**src/rtl/hpd_pkg.sv**
```systemverilog
// hpd_pkg: event codes and FIFO entry layout shared by hpd_event_ctrl and its FIFO.
// The entry carries a timestamp field only when HPD_EVT_TIMESTAMP_EN is defined.
package hpd_pkg;
    localparam int TS_W = 32;
    typedef enum logic [1:0] {EVT_NONE, EVT_PLUG, EVT_UNPLUG, EVT_IRQ} hpd_evt_e;
`ifdef HPD_EVT_TIMESTAMP_EN
    typedef struct packed {
        hpd_evt_e         code;
        logic [TS_W-1:0]  ts;
    } hpd_entry_t;
`else
    typedef struct packed {
        hpd_evt_e code;
    } hpd_entry_t;
`endif
endpackage

```
**src/rtl/hpd_evt_if.sv**
```systemverilog
// hpd_evt_if: valid/ready event channel from hpd_event_ctrl to the link policy controller.
// Signals: evt_valid, evt_code, evt_timestamp (producer -> consumer), evt_ready (consumer -> producer).
interface hpd_evt_if #(parameter int TS_WIDTH = 32);
    import hpd_pkg::*;
    logic                evt_valid;
    logic                evt_ready;
    hpd_evt_e            evt_code;
    logic [TS_WIDTH-1:0] evt_timestamp;
    modport master (output evt_valid, evt_code, evt_timestamp, input evt_ready);
    modport slave  (input evt_valid, evt_code, evt_timestamp, output evt_ready);
endinterface

```
**src/rtl/hpd_evt_fifo.sv**
```systemverilog
// hpd_evt_fifo: synchronous FIFO of hpd_entry_t with push/pop/full/empty.
// Ports: clk, rst (sync, active high), push_i/din_i, pop_i/dout_o (head), full_o, empty_o.
// A push while full is accepted only if a pop happens in the same cycle.
module hpd_evt_fifo
    import hpd_pkg::*;
#(
    parameter int DEPTH = 4
) (
    input  logic       clk,
    input  logic       rst,
    input  logic       push_i,
    input  hpd_entry_t din_i,
    input  logic       pop_i,
    output hpd_entry_t dout_o,
    output logic       full_o,
    output logic       empty_o
);
    localparam int AW = $clog2(DEPTH);
    hpd_entry_t  mem_q [DEPTH];
    logic [AW:0] wr_q, rd_q;
    logic        do_pop, do_push;
    // Extra pointer MSB distinguishes full from empty when the low bits match.
    assign full_o  = (wr_q[AW] != rd_q[AW]) && (wr_q[AW-1:0] == rd_q[AW-1:0]);
    assign empty_o = wr_q == rd_q;
    assign do_pop  = pop_i & ~empty_o;
    assign do_push = push_i & (~full_o | do_pop);
    assign dout_o  = mem_q[rd_q[AW-1:0]];
    always_ff @(posedge clk) begin
        if (rst) begin
            wr_q  <= '0;
            rd_q  <= '0;
            mem_q <= '{default: '0};
        end else begin
            if (do_push) mem_q[wr_q[AW-1:0]] <= din_i;
            if (do_push) wr_q <= wr_q + (AW+1)'(1);
            if (do_pop) rd_q <= rd_q + (AW+1)'(1);
        end
    end
endmodule

```
**src/rtl/hpd_event_ctrl.sv**
```systemverilog
// hpd_event_ctrl: turns HPD detector levels into queued PLUG/UNPLUG/IRQ events.
// Ports: clk, rst (sync, active high), hpd_detect, hpd_irq, ovf_clr,
//        evt (hpd_evt_if.master: evt_valid/evt_code/evt_timestamp/evt_ready),
//        hpd_connected, evt_overflow (sticky), irq_count (saturating).
// Macro HPD_EVT_TIMESTAMP_EN: stamps each entry with a free-running cycle counter;
// without it evt_timestamp is tied to 0.
module hpd_event_ctrl
    import hpd_pkg::*;
#(
    parameter int FIFO_DEPTH = 4,
    parameter int CNT_WIDTH  = 8,
    parameter int TS_WIDTH   = 32
) (
    input  logic                 clk,
    input  logic                 rst,
    input  logic                 hpd_detect,
    input  logic                 hpd_irq,
    input  logic                 ovf_clr,
    hpd_evt_if.master            evt,
    output logic                 hpd_connected,
    output logic                 evt_overflow,
    output logic [CNT_WIDTH-1:0] irq_count
);
    logic                 det_q, irq_q, pend_q, ovf_q;
    logic                 pend_d, ovf_d;
    logic [CNT_WIDTH-1:0] cnt_q, cnt_d;
    logic                 plug, unplug, irq_edge, irq_ok, pend_ok;
    logic                 push, pop, full, empty, accept;
    hpd_evt_e             code;
    hpd_entry_t           din, head;
    assign plug     = hpd_detect & ~det_q;
    assign unplug   = ~hpd_detect & det_q;
    assign irq_edge = hpd_irq & ~irq_q;
    assign irq_ok   = irq_edge & det_q & hpd_detect;
    // A deferred IRQ only survives if the link is still connected.
    assign pend_ok  = pend_q & hpd_detect;
    // Detect events win; a pending IRQ and a fresh IRQ edge collapse into one push.
    assign code     = plug ? EVT_PLUG : unplug ? EVT_UNPLUG : (pend_ok | irq_ok) ? EVT_IRQ : EVT_NONE;
    assign push     = code != EVT_NONE;
    assign pop      = evt.evt_valid & evt.evt_ready;
    assign accept   = push & (~full | pop);
    always_comb begin
        pend_d = plug & irq_edge;
        ovf_d  = (push & full & ~pop) | (ovf_q & ~ovf_clr);
        cnt_d  = (accept && code == EVT_IRQ && !(&cnt_q)) ? cnt_q + CNT_WIDTH'(1) : cnt_q;
    end
    always_ff @(posedge clk) begin
        if (rst) begin
            det_q  <= 1'b0;
            irq_q  <= 1'b0;
            pend_q <= 1'b0;
            ovf_q  <= 1'b0;
            cnt_q  <= '0;
        end else begin
            det_q  <= hpd_detect;
            irq_q  <= hpd_irq;
            pend_q <= pend_d;
            ovf_q  <= ovf_d;
            cnt_q  <= cnt_d;
        end
    end
`ifdef HPD_EVT_TIMESTAMP_EN
    logic [TS_WIDTH-1:0] ts_q;
    always_ff @(posedge clk) begin
        if (rst) ts_q <= '0;
        else ts_q <= ts_q + TS_WIDTH'(1);
    end
    always_comb begin
        din      = '0;
        din.code = code;
        din.ts   = TS_W'(ts_q);
    end
    assign evt.evt_timestamp = evt.evt_valid ? TS_WIDTH'(head.ts) : {TS_WIDTH{1'b0}};
`else
    always_comb begin
        din      = '0;
        din.code = code;
    end
    assign evt.evt_timestamp = {TS_WIDTH{1'b0}};
`endif
    hpd_evt_fifo #(.DEPTH(FIFO_DEPTH)) u_fifo (
        .clk     (clk),
        .rst     (rst),
        .push_i  (push),
        .din_i   (din),
        .pop_i   (pop),
        .dout_o  (head),
        .full_o  (full),
        .empty_o (empty)
    );
    assign evt.evt_valid = ~empty;
    assign evt.evt_code  = evt.evt_valid ? head.code : EVT_NONE;
    assign hpd_connected = det_q;
    assign evt_overflow  = ovf_q;
    assign irq_count     = cnt_q;
endmodule
```
**src/flat_wrapper.sv**
```systemverilog
// flat-port wrapper written by rule: the top's interface ports become plain ports
module hpd_event_ctrl_flat import hpd_pkg::*;
#(
    parameter int FIFO_DEPTH = 4,
    parameter int CNT_WIDTH  = 8,
    parameter int TS_WIDTH   = 32
)
  (clk, rst, hpd_detect, hpd_irq, ovf_clr, hpd_connected, evt_overflow, irq_count, evt_evt_valid, evt_evt_code, evt_evt_timestamp, evt_evt_ready);
  hpd_evt_if #(.TS_WIDTH(TS_WIDTH)) evt_i ();
  input  logic clk;
  input  logic rst;
  input  logic hpd_detect;
  input  logic hpd_irq;
  input  logic ovf_clr;
  output logic hpd_connected;
  output logic evt_overflow;
  output logic [CNT_WIDTH-1:0] irq_count;
  output wire logic [$bits(evt_i.evt_valid)-1:0] evt_evt_valid;
  output wire logic [$bits(evt_i.evt_code)-1:0] evt_evt_code;
  output wire logic [$bits(evt_i.evt_timestamp)-1:0] evt_evt_timestamp;
  input wire logic [$bits(evt_i.evt_ready)-1:0] evt_evt_ready;
  assign evt_evt_valid = evt_i.evt_valid;
  assign evt_evt_code = evt_i.evt_code;
  assign evt_evt_timestamp = evt_i.evt_timestamp;
  assign evt_i.evt_ready = evt_evt_ready;
  hpd_event_ctrl #(.FIFO_DEPTH(FIFO_DEPTH), .CNT_WIDTH(CNT_WIDTH), .TS_WIDTH(TS_WIDTH)) u_core (.clk(clk), .rst(rst), .hpd_detect(hpd_detect), .hpd_irq(hpd_irq), .ovf_clr(ovf_clr), .evt(evt_i), .hpd_connected(hpd_connected), .evt_overflow(evt_overflow), .irq_count(irq_count));
endmodule
```
**config.mk**
```make
export PLATFORM = asap7
export DESIGN_NAME = hpd_event_ctrl_flat
export DESIGN_NICKNAME = d
export VERILOG_FILES = /design/src/rtl/hpd_pkg.sv /design/src/rtl/hpd_evt_if.sv /design/src/rtl/hpd_evt_fifo.sv /design/src/rtl/hpd_event_ctrl.sv /design/src/flat_wrapper.sv
export SDC_FILE = /design/constraint.sdc
export NUM_CORES = 1
export LEC_CHECK = 0
export BUFFER_PORTS_ARGS = -buffer_cell BUFx2_ASAP7_75t_R
export CAP_MARGIN = 5
export CELL_PAD_IN_SITES_DETAIL_PLACEMENT = 1
export CELL_PAD_IN_SITES_GLOBAL_PLACEMENT = 1
export CORE_AREA = 1 1 8.9 9.1
export CORNER = BC
export DETAILED_ROUTE_END_ITERATION = 8
export DIE_AREA = 0 0 9.9 10.1
export PLACE_DENSITY_LB_ADDON = 0.1
export RECOVER_POWER = 100
export SLEW_MARGIN = 25
export SYNTH_ARGS = -nofsm -noshare
export SYNTH_HDL_FRONTEND = slang
export SYNTH_SLANG_ARGS = --single-unit
```
**constraint.sdc**
```tcl
# times in ps, capacitances in fF
create_clock -name clk -period 530 [get_ports clk]
set_input_delay 79.5 -clock clk [delete_from_list [all_inputs] [get_ports clk]]
set_output_delay 79.5 -clock clk [all_outputs]
set_load 5 [all_outputs]
```
==> results.rst, run 1 <==
.. list-table::
   :header-rows: 1

   * - Metric
     - Value
   * - Result of the run
     - finished, final reports clean
   * - Crit path kind
     - flop to primary output
   * - Hold violation total from the final report
     - 0
   * - Combinational family with the most area after synthesis
     - simple AND/OR/NAND/NOR gates
   * - FP Rows
     - 29
   * - Maximum number of pins on one net before global-route repair
     - 16
   * - Worst VDD drop
     - 1380 µV
   * - Crit path DAT
     - 210 ps
   * - Clk buf depth
     - 2
   * - Top-level port count
     - 51
   * - Area added between synthesis and finish
     - 4.15%
   * - Global-route wire length before repair
     - 720 µm
   * - Num CTS Buffers
     - 3
   * - Biggest fanout along the worst timing path
     - 10
   * - Routed Wire Length
     - 438 µm
   * - XOR/XNOR Fraction of Synth Area
     - 7.07%
   * - Fraction of layout instances using a drive strength above 1
     - 24.4%
   * - Largest area contributor in the synthesized netlist
     - DFFHQNx1_ASAP7_75t_R
   * - DRC viols
     - 0
   * - Placed cell count
     - 259
   * - MaxCap Viol Count
     - 0
   * - Portion of the post-synthesis area used by sequential elements
     - 31.7%
   * - TritonCTS clock tree
     - done
   * - Final worst path period need
     - 289 ps
   * - Vias in the first global route
     - 1531
   * - Starting density of the core
     - 39.0%
   * - FILL cells
     - 403
   * - Max-slew violation count
     - 0
   * - Routability congestion estimate
     - 0.521
   * - Dpl hpwl
     - 354 µm
   * - Category of the worst setup path capture point
     - primary output
   * - X dimension of the die
     - 9.90 µm
   * - Worst min-delay path class
     - flop to flop
   * - Setup repair bufs after CTS
     - 0
   * - WL/cell
     - 1.67 µm
   * - Syn Std Cell Area
     - 23.9 µm²
   * - Relative slew slack
     - 77.3%
   * - Actual transition at the worst max-transition pin
     - 72.5 ps
   * - Placement Setup Slack
     - 287 ps
   * - Gates resized, CTS repair
     - 0
   * - Number of vias after detailed routing
     - 1514
   * - Router iterations before antenna repair
     - 2
   * - Yosys synthesis warning count
     - 1
   * - Hold-fix buffers, CTS
     - 0
   * - Required time of the critical path
     - 451 ps
   * - Worst Clk Skew
     - 6.55 ps
   * - Mean post-synth cell area
     - 0.123 µm²
   * - Source-to-sink clock delay at the later pin of the worst-skew pair
     - 41 ps
   * - Area of placed instances
     - 24.7 µm²
   * - Die Y-Extent
     - 10.1 µm
   * - Simple-gate share of the synthesized area
     - 25.4%
   * - Diodes inserted
     - 0
   * - Drt first-iter violations
     - 31
   * - Ratio of final minimum period to clock period
     - 54.6%
   * - Hold slack
     - 42.1 ps
   * - Sum of negative setup slack
     - 0 ps
   * - Core area
     - 61.3 µm²
   * - H-tree lvl count
     - 1
   * - Worst R2R Setup Slack
     - 300 ps
   * - Final standard cell area without fillers
     - 24.9 µm²
   * - Buffers on Ports
     - 18
   * - Number of clock sinks seen by CTS
     - 26
   * - Detail-routed via count per cell
     - 5.76
   * - Adder and majority gate portion of the synthesized area
     - 0%
   * - Post-synthesis cell type count
     - 35
   * - PnR Total Power
     - 0.186 mW
   * - Fin util
     - 40.6%
   * - Master cell of the clock root buffer
     - BUFx2_ASAP7_75t_R
   * - Area fraction in compound gates after synthesis
     - 16.5%
   * - Static leakage
     - 13.8 nW
   * - Fraction of post-synthesis cell area in the top cell type by area
     - 31.7%
   * - Net count reported at finish
     - 212
   * - Setup crit start kind
     - flop
   * - Total overflow reported by the global router
     - 0
   * - Power Dens Cells
     - 7470 nW/µm²
   * - Final number of setup-violating endpoints
     - 0
   * - Post-route antenna net violation count
     - 0
   * - Setup repair after global routing missed its margin
     - no
   * - Top area cells in the synthesized netlist
     - DFFHQNx1_ASAP7_75t_R (32%), BUFx2_ASAP7_75t_R (11%), AOI211x1_ASAP7_75t_R (4.4%)
   * - Tot GR Track Use
     - 5.54%
   * - Layout Cells excl Fill
     - 263
   * - Post-synthesis cell count
     - 195
   * - Number of storage elements in the synthesis netlist
     - 26
   * - Full die area
     - 100 µm²
   * - Worst setup slack after layout
     - 241 ps
   * - Clock slew at the register clock pins of the worst setup and hold paths
     - 39 ps
   * - Fmax
     - 3.46 GHz
## cell families after synthesis
| logic type | after synthesis |
|---|---|
| other | 1 |
| AND/OR/NAND/NOR | 61 |
| flip-flops | 26 |
| AO/OA/AOI/OAI | 32 |
| buffers and inverters | 65 |
| XOR/XNOR | 10 |
## critical path, stage by stage, from the launching register on
cell and delay [ps]:
DFFHQNx1_ASAP7_75t_R 69, XOR2x1_ASAP7_75t_R 31, OR3x1_ASAP7_75t_R 33, OA21x2_ASAP7_75t_R 18, BUFx2_ASAP7_75t_R 19
## power by group
| part | internal (mW) | switching [mW] |
|---|---|---|
| Clock | 0.00897 | 0.0250 |
| Combinational | 0.0253 | 0.0359 |
| Sequential | 0.0815 | 0.00945 |
| Total | 0.116 | 0.0704 |
## cell usage after synthesis (all sizes together)
| library cell | instances |
|---|---|
| XOR2 | 4 |
| OA211 | 7 |
| OA21 | 6 |
| OR5 | 2 |
| AOI21 | 4 |
| DFFHQN | 26 |
| OR2 | 1 |
| AND5 | 1 |
| BUF | 43 |
| NAND3 | 3 |
| NOR3 | 1 |
| TIELO | 1 |
| AND3 | 11 |
| XNOR2 | 6 |
| OR4 | 2 |
| AND2 | 7 |
| AOI211 | 6 |
| INV | 22 |
| NOR2 | 5 |
| OAI21 | 3 |
| AOI221 | 1 |
| OR3 | 8 |
| AO21 | 5 |
| NAND2 | 11 |
| AND4 | 9 |
## worst paths after layout
check | depth (start not counted) | start | endpoint
worst min register to register | 1 | u_core.irq_count[7] | u_core.irq_count[7]
worst max register to register | 5 | u_core.u_fifo.rd_q[1] | u_core.irq_count[2]
worst max-delay path | 4 | u_core.u_fifo.rd_q[1] | evt_evt_code[0]
worst min-delay path | 1 | u_core.irq_count[7] | u_core.irq_count[7]
## final cells by class
class	instances	area, µm²	share of cell area, %
clock inverters	1	0.0729	0.293
repair buffers	18	1.31	5.27
clock buffers	3	0.219	0.878
inverters	22	0.962	3.86
tie cells	32	1.40	5.62
flip-flops and latches	26	7.58	30.4
well taps	58	1.69	6.79
multi-input cells	103	11.7	46.8
## state kept, by name, summed over array words and instances, names as in the netlist
register	flops
u_core.irq_q	1
u_core.pend_q	1
u_core.hpd_connected	1
u_core.u_fifo.mem_q	8
u_core.irq_count	8
u_core.evt_overflow	1
u_core.u_fifo.wr_q	3
u_core.u_fifo.rd_q	3
## metal layers
metal,GRT usage (%),vias up,wire length (µm)
M7,0,-,0
M6,0,0,0
M1,-,596,-
M5,2.59,0,28
M4,2.07,34,31
M3,10.4,83,193
M2,12.1,801,185
## cells in the final DEF (no fill, tap or decap)
| cell | instances |
|---|---|
| OR5x1_ASAP7_75t_R | 1 |
| NOR3x1_ASAP7_75t_R | 1 |
| AOI221x1_ASAP7_75t_R | 1 |
| BUFx2_ASAP7_75t_R | 21 |
| NAND3x1_ASAP7_75t_R | 2 |
| OR3x1_ASAP7_75t_R | 8 |
| XNOR2x1_ASAP7_75t_R | 4 |
| OA211x2_ASAP7_75t_R | 7 |
| OR2x2_ASAP7_75t_R | 1 |
| NOR2x1_ASAP7_75t_R | 5 |
| AND4x1_ASAP7_75t_R | 9 |
| INVx3_ASAP7_75t_R | 1 |
| AND5x1_ASAP7_75t_R | 1 |
| XNOR2x2_ASAP7_75t_R | 2 |
| AOI211x1_ASAP7_75t_R | 6 |
| XOR2x1_ASAP7_75t_R | 2 |
| AND3x1_ASAP7_75t_R | 10 |
| TIELOx1_ASAP7_75t_R | 32 |
| INVx1_ASAP7_75t_R | 22 |
| OR5x2_ASAP7_75t_R | 1 |
| NAND3x2_ASAP7_75t_R | 1 |
| OR4x1_ASAP7_75t_R | 2 |
| AO21x1_ASAP7_75t_R | 5 |
| XOR2x2_ASAP7_75t_R | 2 |
| DFFHQNx1_ASAP7_75t_R | 26 |
| OAI21x1_ASAP7_75t_R | 3 |
| NAND2x1_ASAP7_75t_R | 11 |
| OA21x2_ASAP7_75t_R | 6 |
| AND3x2_ASAP7_75t_R | 1 |
| AND2x2_ASAP7_75t_R | 7 |
| AOI21x1_ASAP7_75t_R | 4 |
(Power assumes the default switching activity.)
==> run 2, diff against run 1 <==
- clock period: 530 -> 290 ps (I/O delays scaled with it)
==> results.rst, run 2 (synthesis results as in run 1) <==
.. list-table::
   :header-rows: 1

   * - Metric
     - Value
   * - MaxCap Viol Count
     - 0 (unchanged)
   * - Detail-routed via count per cell
     - 5.65 (was 5.76)
   * - Ratio of final minimum period to clock period
     - 86.7%
   * - Depth of the worst register-to-register path
     - 5 (unchanged)
   * - Total overflow reported by the global router
     - 0 (unchanged)
   * - Static leakage
     - 13.8 nW (about the same)
   * - Endpoint of the lowest-slack register-to-register path
     - u_core.irq_count[2] (unchanged)
   * - Number of cells traversed by the worst hold path
     - 2 (was 1)
   * - Sequential fraction of design power
     - 48.3% (was 48.9%)
   * - Worst Clk Skew
     - 2.69 ps (was 6.55 ps)
   * - Switching power as a share of total power
     - 36.7% (was 37.8%)
   * - Source-to-sink clock delay at the later pin of the worst-skew pair
     - 38 ps (was 41 ps)
   * - Num CTS Buffers
     - 3 (unchanged)
   * - Startpoint of the worst-slack reg-to-reg timing path
     - u_core.u_fifo.rd_q[1] (unchanged)
   * - Final number of setup-violating endpoints
     - 0 (unchanged)
   * - Starting density of the core
     - 39.0% (unchanged)
   * - Fraction of layout instances using a drive strength above 1
     - 24.4% (unchanged)
   * - Biggest fanout along the worst timing path
     - 10 (unchanged)
   * - Area of placed instances
     - 24.7 µm² (unchanged)
   * - Setup repair bufs after CTS
     - 0 (unchanged)
   * - Worst R2R Setup Slack
     - 63 ps (was 300 ps)
   * - Crit path kind
     - flop to primary output (unchanged)
   * - FILL cells
     - 393 (was 403)
   * - Top-level port count
     - 51 (unchanged)
   * - Post-route antenna net violation count
     - 0 (unchanged)
   * - Fin util
     - 40.7% (was 40.6%)
   * - Placement Setup Slack
     - 77.2 ps (was 287 ps)
   * - Worst min-delay path class
     - input port to flop (was flop to flop)
   * - Final worst path period need
     - 251 ps
   * - Wire length the detailed router placed on M2
     - 181 µm (was 185 µm)
   * - Required time of the critical path
     - 247 ps (was 451 ps)
   * - Most common cell after layout, fill and taps aside
     - TIELOx1_ASAP7_75t_R (unchanged)
   * - Clock network fraction of total power
     - 19.2% (was 18.3%)
   * - Layout Cells excl Fill
     - 263 (unchanged)
   * - Sum of negative setup slack
     - 0 ps (unchanged)
   * - Actual transition at the worst max-transition pin
     - 73.9 ps (was 72.5 ps)
   * - Most used cells in the layout excluding fill and tap cells
     - TIELOx1_ASAP7_75t_R (32), DFFHQNx1_ASAP7_75t_R (26), INVx1_ASAP7_75t_R (22) (unchanged)
   * - Power spent charging and discharging nets
     - 0.126 mW (was 0.0704 mW)
   * - Setup crit start kind
     - flop (unchanged)
   * - M3 WL
     - 197 µm (was 193 µm)
   * - Tot GR Track Use
     - 5.57% (was 5.54%)
   * - Hold-fix buffers, CTS
     - 0 (unchanged)
   * - Placed cell count
     - 259 (unchanged)
   * - Final standard cell area without fillers
     - 24.9 µm² (about the same)
   * - WL/cell
     - 1.65 µm (was 1.67 µm)
   * - Diodes inserted
     - 0 (unchanged)
   * - Cell internal power dissipation
     - 0.218 mW (was 0.116 mW)
   * - Result of the run
     - finished, final reports clean (unchanged)
   * - Clk buf depth
     - 2 (unchanged)
   * - Core area
     - 61.3 µm² (unchanged)
   * - M4 wire len
     - 25 µm (was 31 µm)
   * - Router iterations before antenna repair
     - 2 (unchanged)
   * - Dpl hpwl
     - 359 µm (was 354 µm)
   * - Full die area
     - 100 µm² (unchanged)
   * - H-tree lvl count
     - 1 (unchanged)
   * - Max-slew violation count
     - 0 (unchanged)
   * - Net count reported at finish
     - 212 (unchanged)
   * - TritonCTS clock tree
     - done (unchanged)
   * - Die Y-Extent
     - 10.1 µm (unchanged)
   * - Clock slew at the register clock pins of the worst setup and hold paths
     - 34 ps (was 39 ps)
   * - Gate power share
     - 32.5% (was 32.9%)
   * - Number of vias after detailed routing
     - 1485 (was 1514)
   * - Routability congestion estimate
     - 0.514 (was 0.521)
   * - Crit. Startpoint
     - u_core.u_fifo.rd_q[1] (unchanged)
   * - Power Dens Cells
     - 13800 nW/µm² (was 7470 nW/µm²)
   * - Fmax
     - 3.98 GHz
   * - Maximum number of pins on one net before global-route repair
     - 15 (was 16)
   * - Buffers on Ports
     - 18 (unchanged)
   * - Global-route wire length before repair
     - 720 µm (unchanged)
   * - Hold violation total from the final report
     - 0 (unchanged)
   * - Worst setup slack after layout
     - 38.6 ps (was 241 ps)
   * - DRC viols
     - 0 (unchanged)
   * - Area added between synthesis and finish
     - 4.33% (was 4.15%)
   * - Drt first-iter violations
     - 22 (was 31)
   * - Category of the worst setup path capture point
     - primary output (unchanged)
   * - Setup repair after global routing missed its margin
     - no (unchanged)
   * - PnR Total Power
     - 0.343 mW (was 0.186 mW)
   * - Routed Wire Length
     - 435 µm (was 438 µm)
   * - FP Rows
     - 29 (unchanged)
   * - X dimension of the die
     - 9.90 µm (unchanged)
   * - Endpoint, Worst Hold
     - u_core.irq_q (was u_core.irq_count[7])
   * - Master cell of the clock root buffer
     - BUFx2_ASAP7_75t_R (unchanged)
   * - Startpoint of the tightest hold check path
     - hpd_irq (was u_core.irq_count[7])
   * - Vias in the first global route
     - 1595 (was 1531)
   * - Number of clock sinks seen by CTS
     - 26 (unchanged)
   * - Relative slew slack
     - 76.9% (was 77.3%)
   * - Worst VDD drop
     - 2360 µV (was 1380 µV)
   * - Crit path DAT
     - 208 ps (was 210 ps)
   * - Hold slack
     - 18.4 ps (was 42.1 ps)
   * - Gates resized, CTS repair
     - 0 (unchanged)
-- run 2: cell count changes in the layout (fill, tap and decap cells not counted), sizes merged --
cell	delta
BUF	+1
INV	-1
-- run 2: final cells by class --
| type | instances | area, µm² | area share, % |
|---|---|---|---|
| well taps | 58 | 1.69 | 6.78 |
| flip-flops and latches | 26 | 7.58 | 30.4 |
| clock buffers | 4 | 0.335 | 1.34 |
| repair buffers | 18 | 1.31 | 5.26 |
| multi-input cells | 103 | 11.7 | 46.8 |
| inverters | 22 | 0.962 | 3.86 |
| tie cells | 32 | 1.40 | 5.61 |
-- run 2: worst max-delay path: stages (launching register included) --
cell and delay [ps]:
DFFHQNx1_ASAP7_75t_R 69, XOR2x1_ASAP7_75t_R 31, OR3x1_ASAP7_75t_R 33, OA21x2_ASAP7_75t_R 17
BUFx2_ASAP7_75t_R 19
-- run 2: how the worst max path moves through the flow --
stage,slack [ps],end
finish,39,evt_evt_code[1]
detailed placement,77,u_core.irq_count[6]
global placement,81,u_core.irq_count[2]
CTS,37,evt_evt_code[1]
floorplan,99,u_core.u_fifo.wr_q[2]
global route,30,evt_evt_code[1]
-- run 2: layer usage --
layer / part of all wire [%] / GRT usage [%] / up-vias
M3: 45 / 10.7 / 65
M7: 0 / 0 / -
M4: 5.7 / 1.91 / 34
M1: - / - / 596
M6: 0 / 0 / 0
M2: 42 / 12.0 / 790
M5: 7.1 / 2.72 / 0
-- run 2: power by group through the flow --
stage,logic [mW],registers (mW),clock network (mW)
floorplan,0.133,0.159,0
global placement,0.111,0.171,0
detailed placement,0.112,0.171,0
CTS,0.112,0.166,0.0673
global route,0.117,0.167,0.0713
finish,0.112,0.166,0.0660
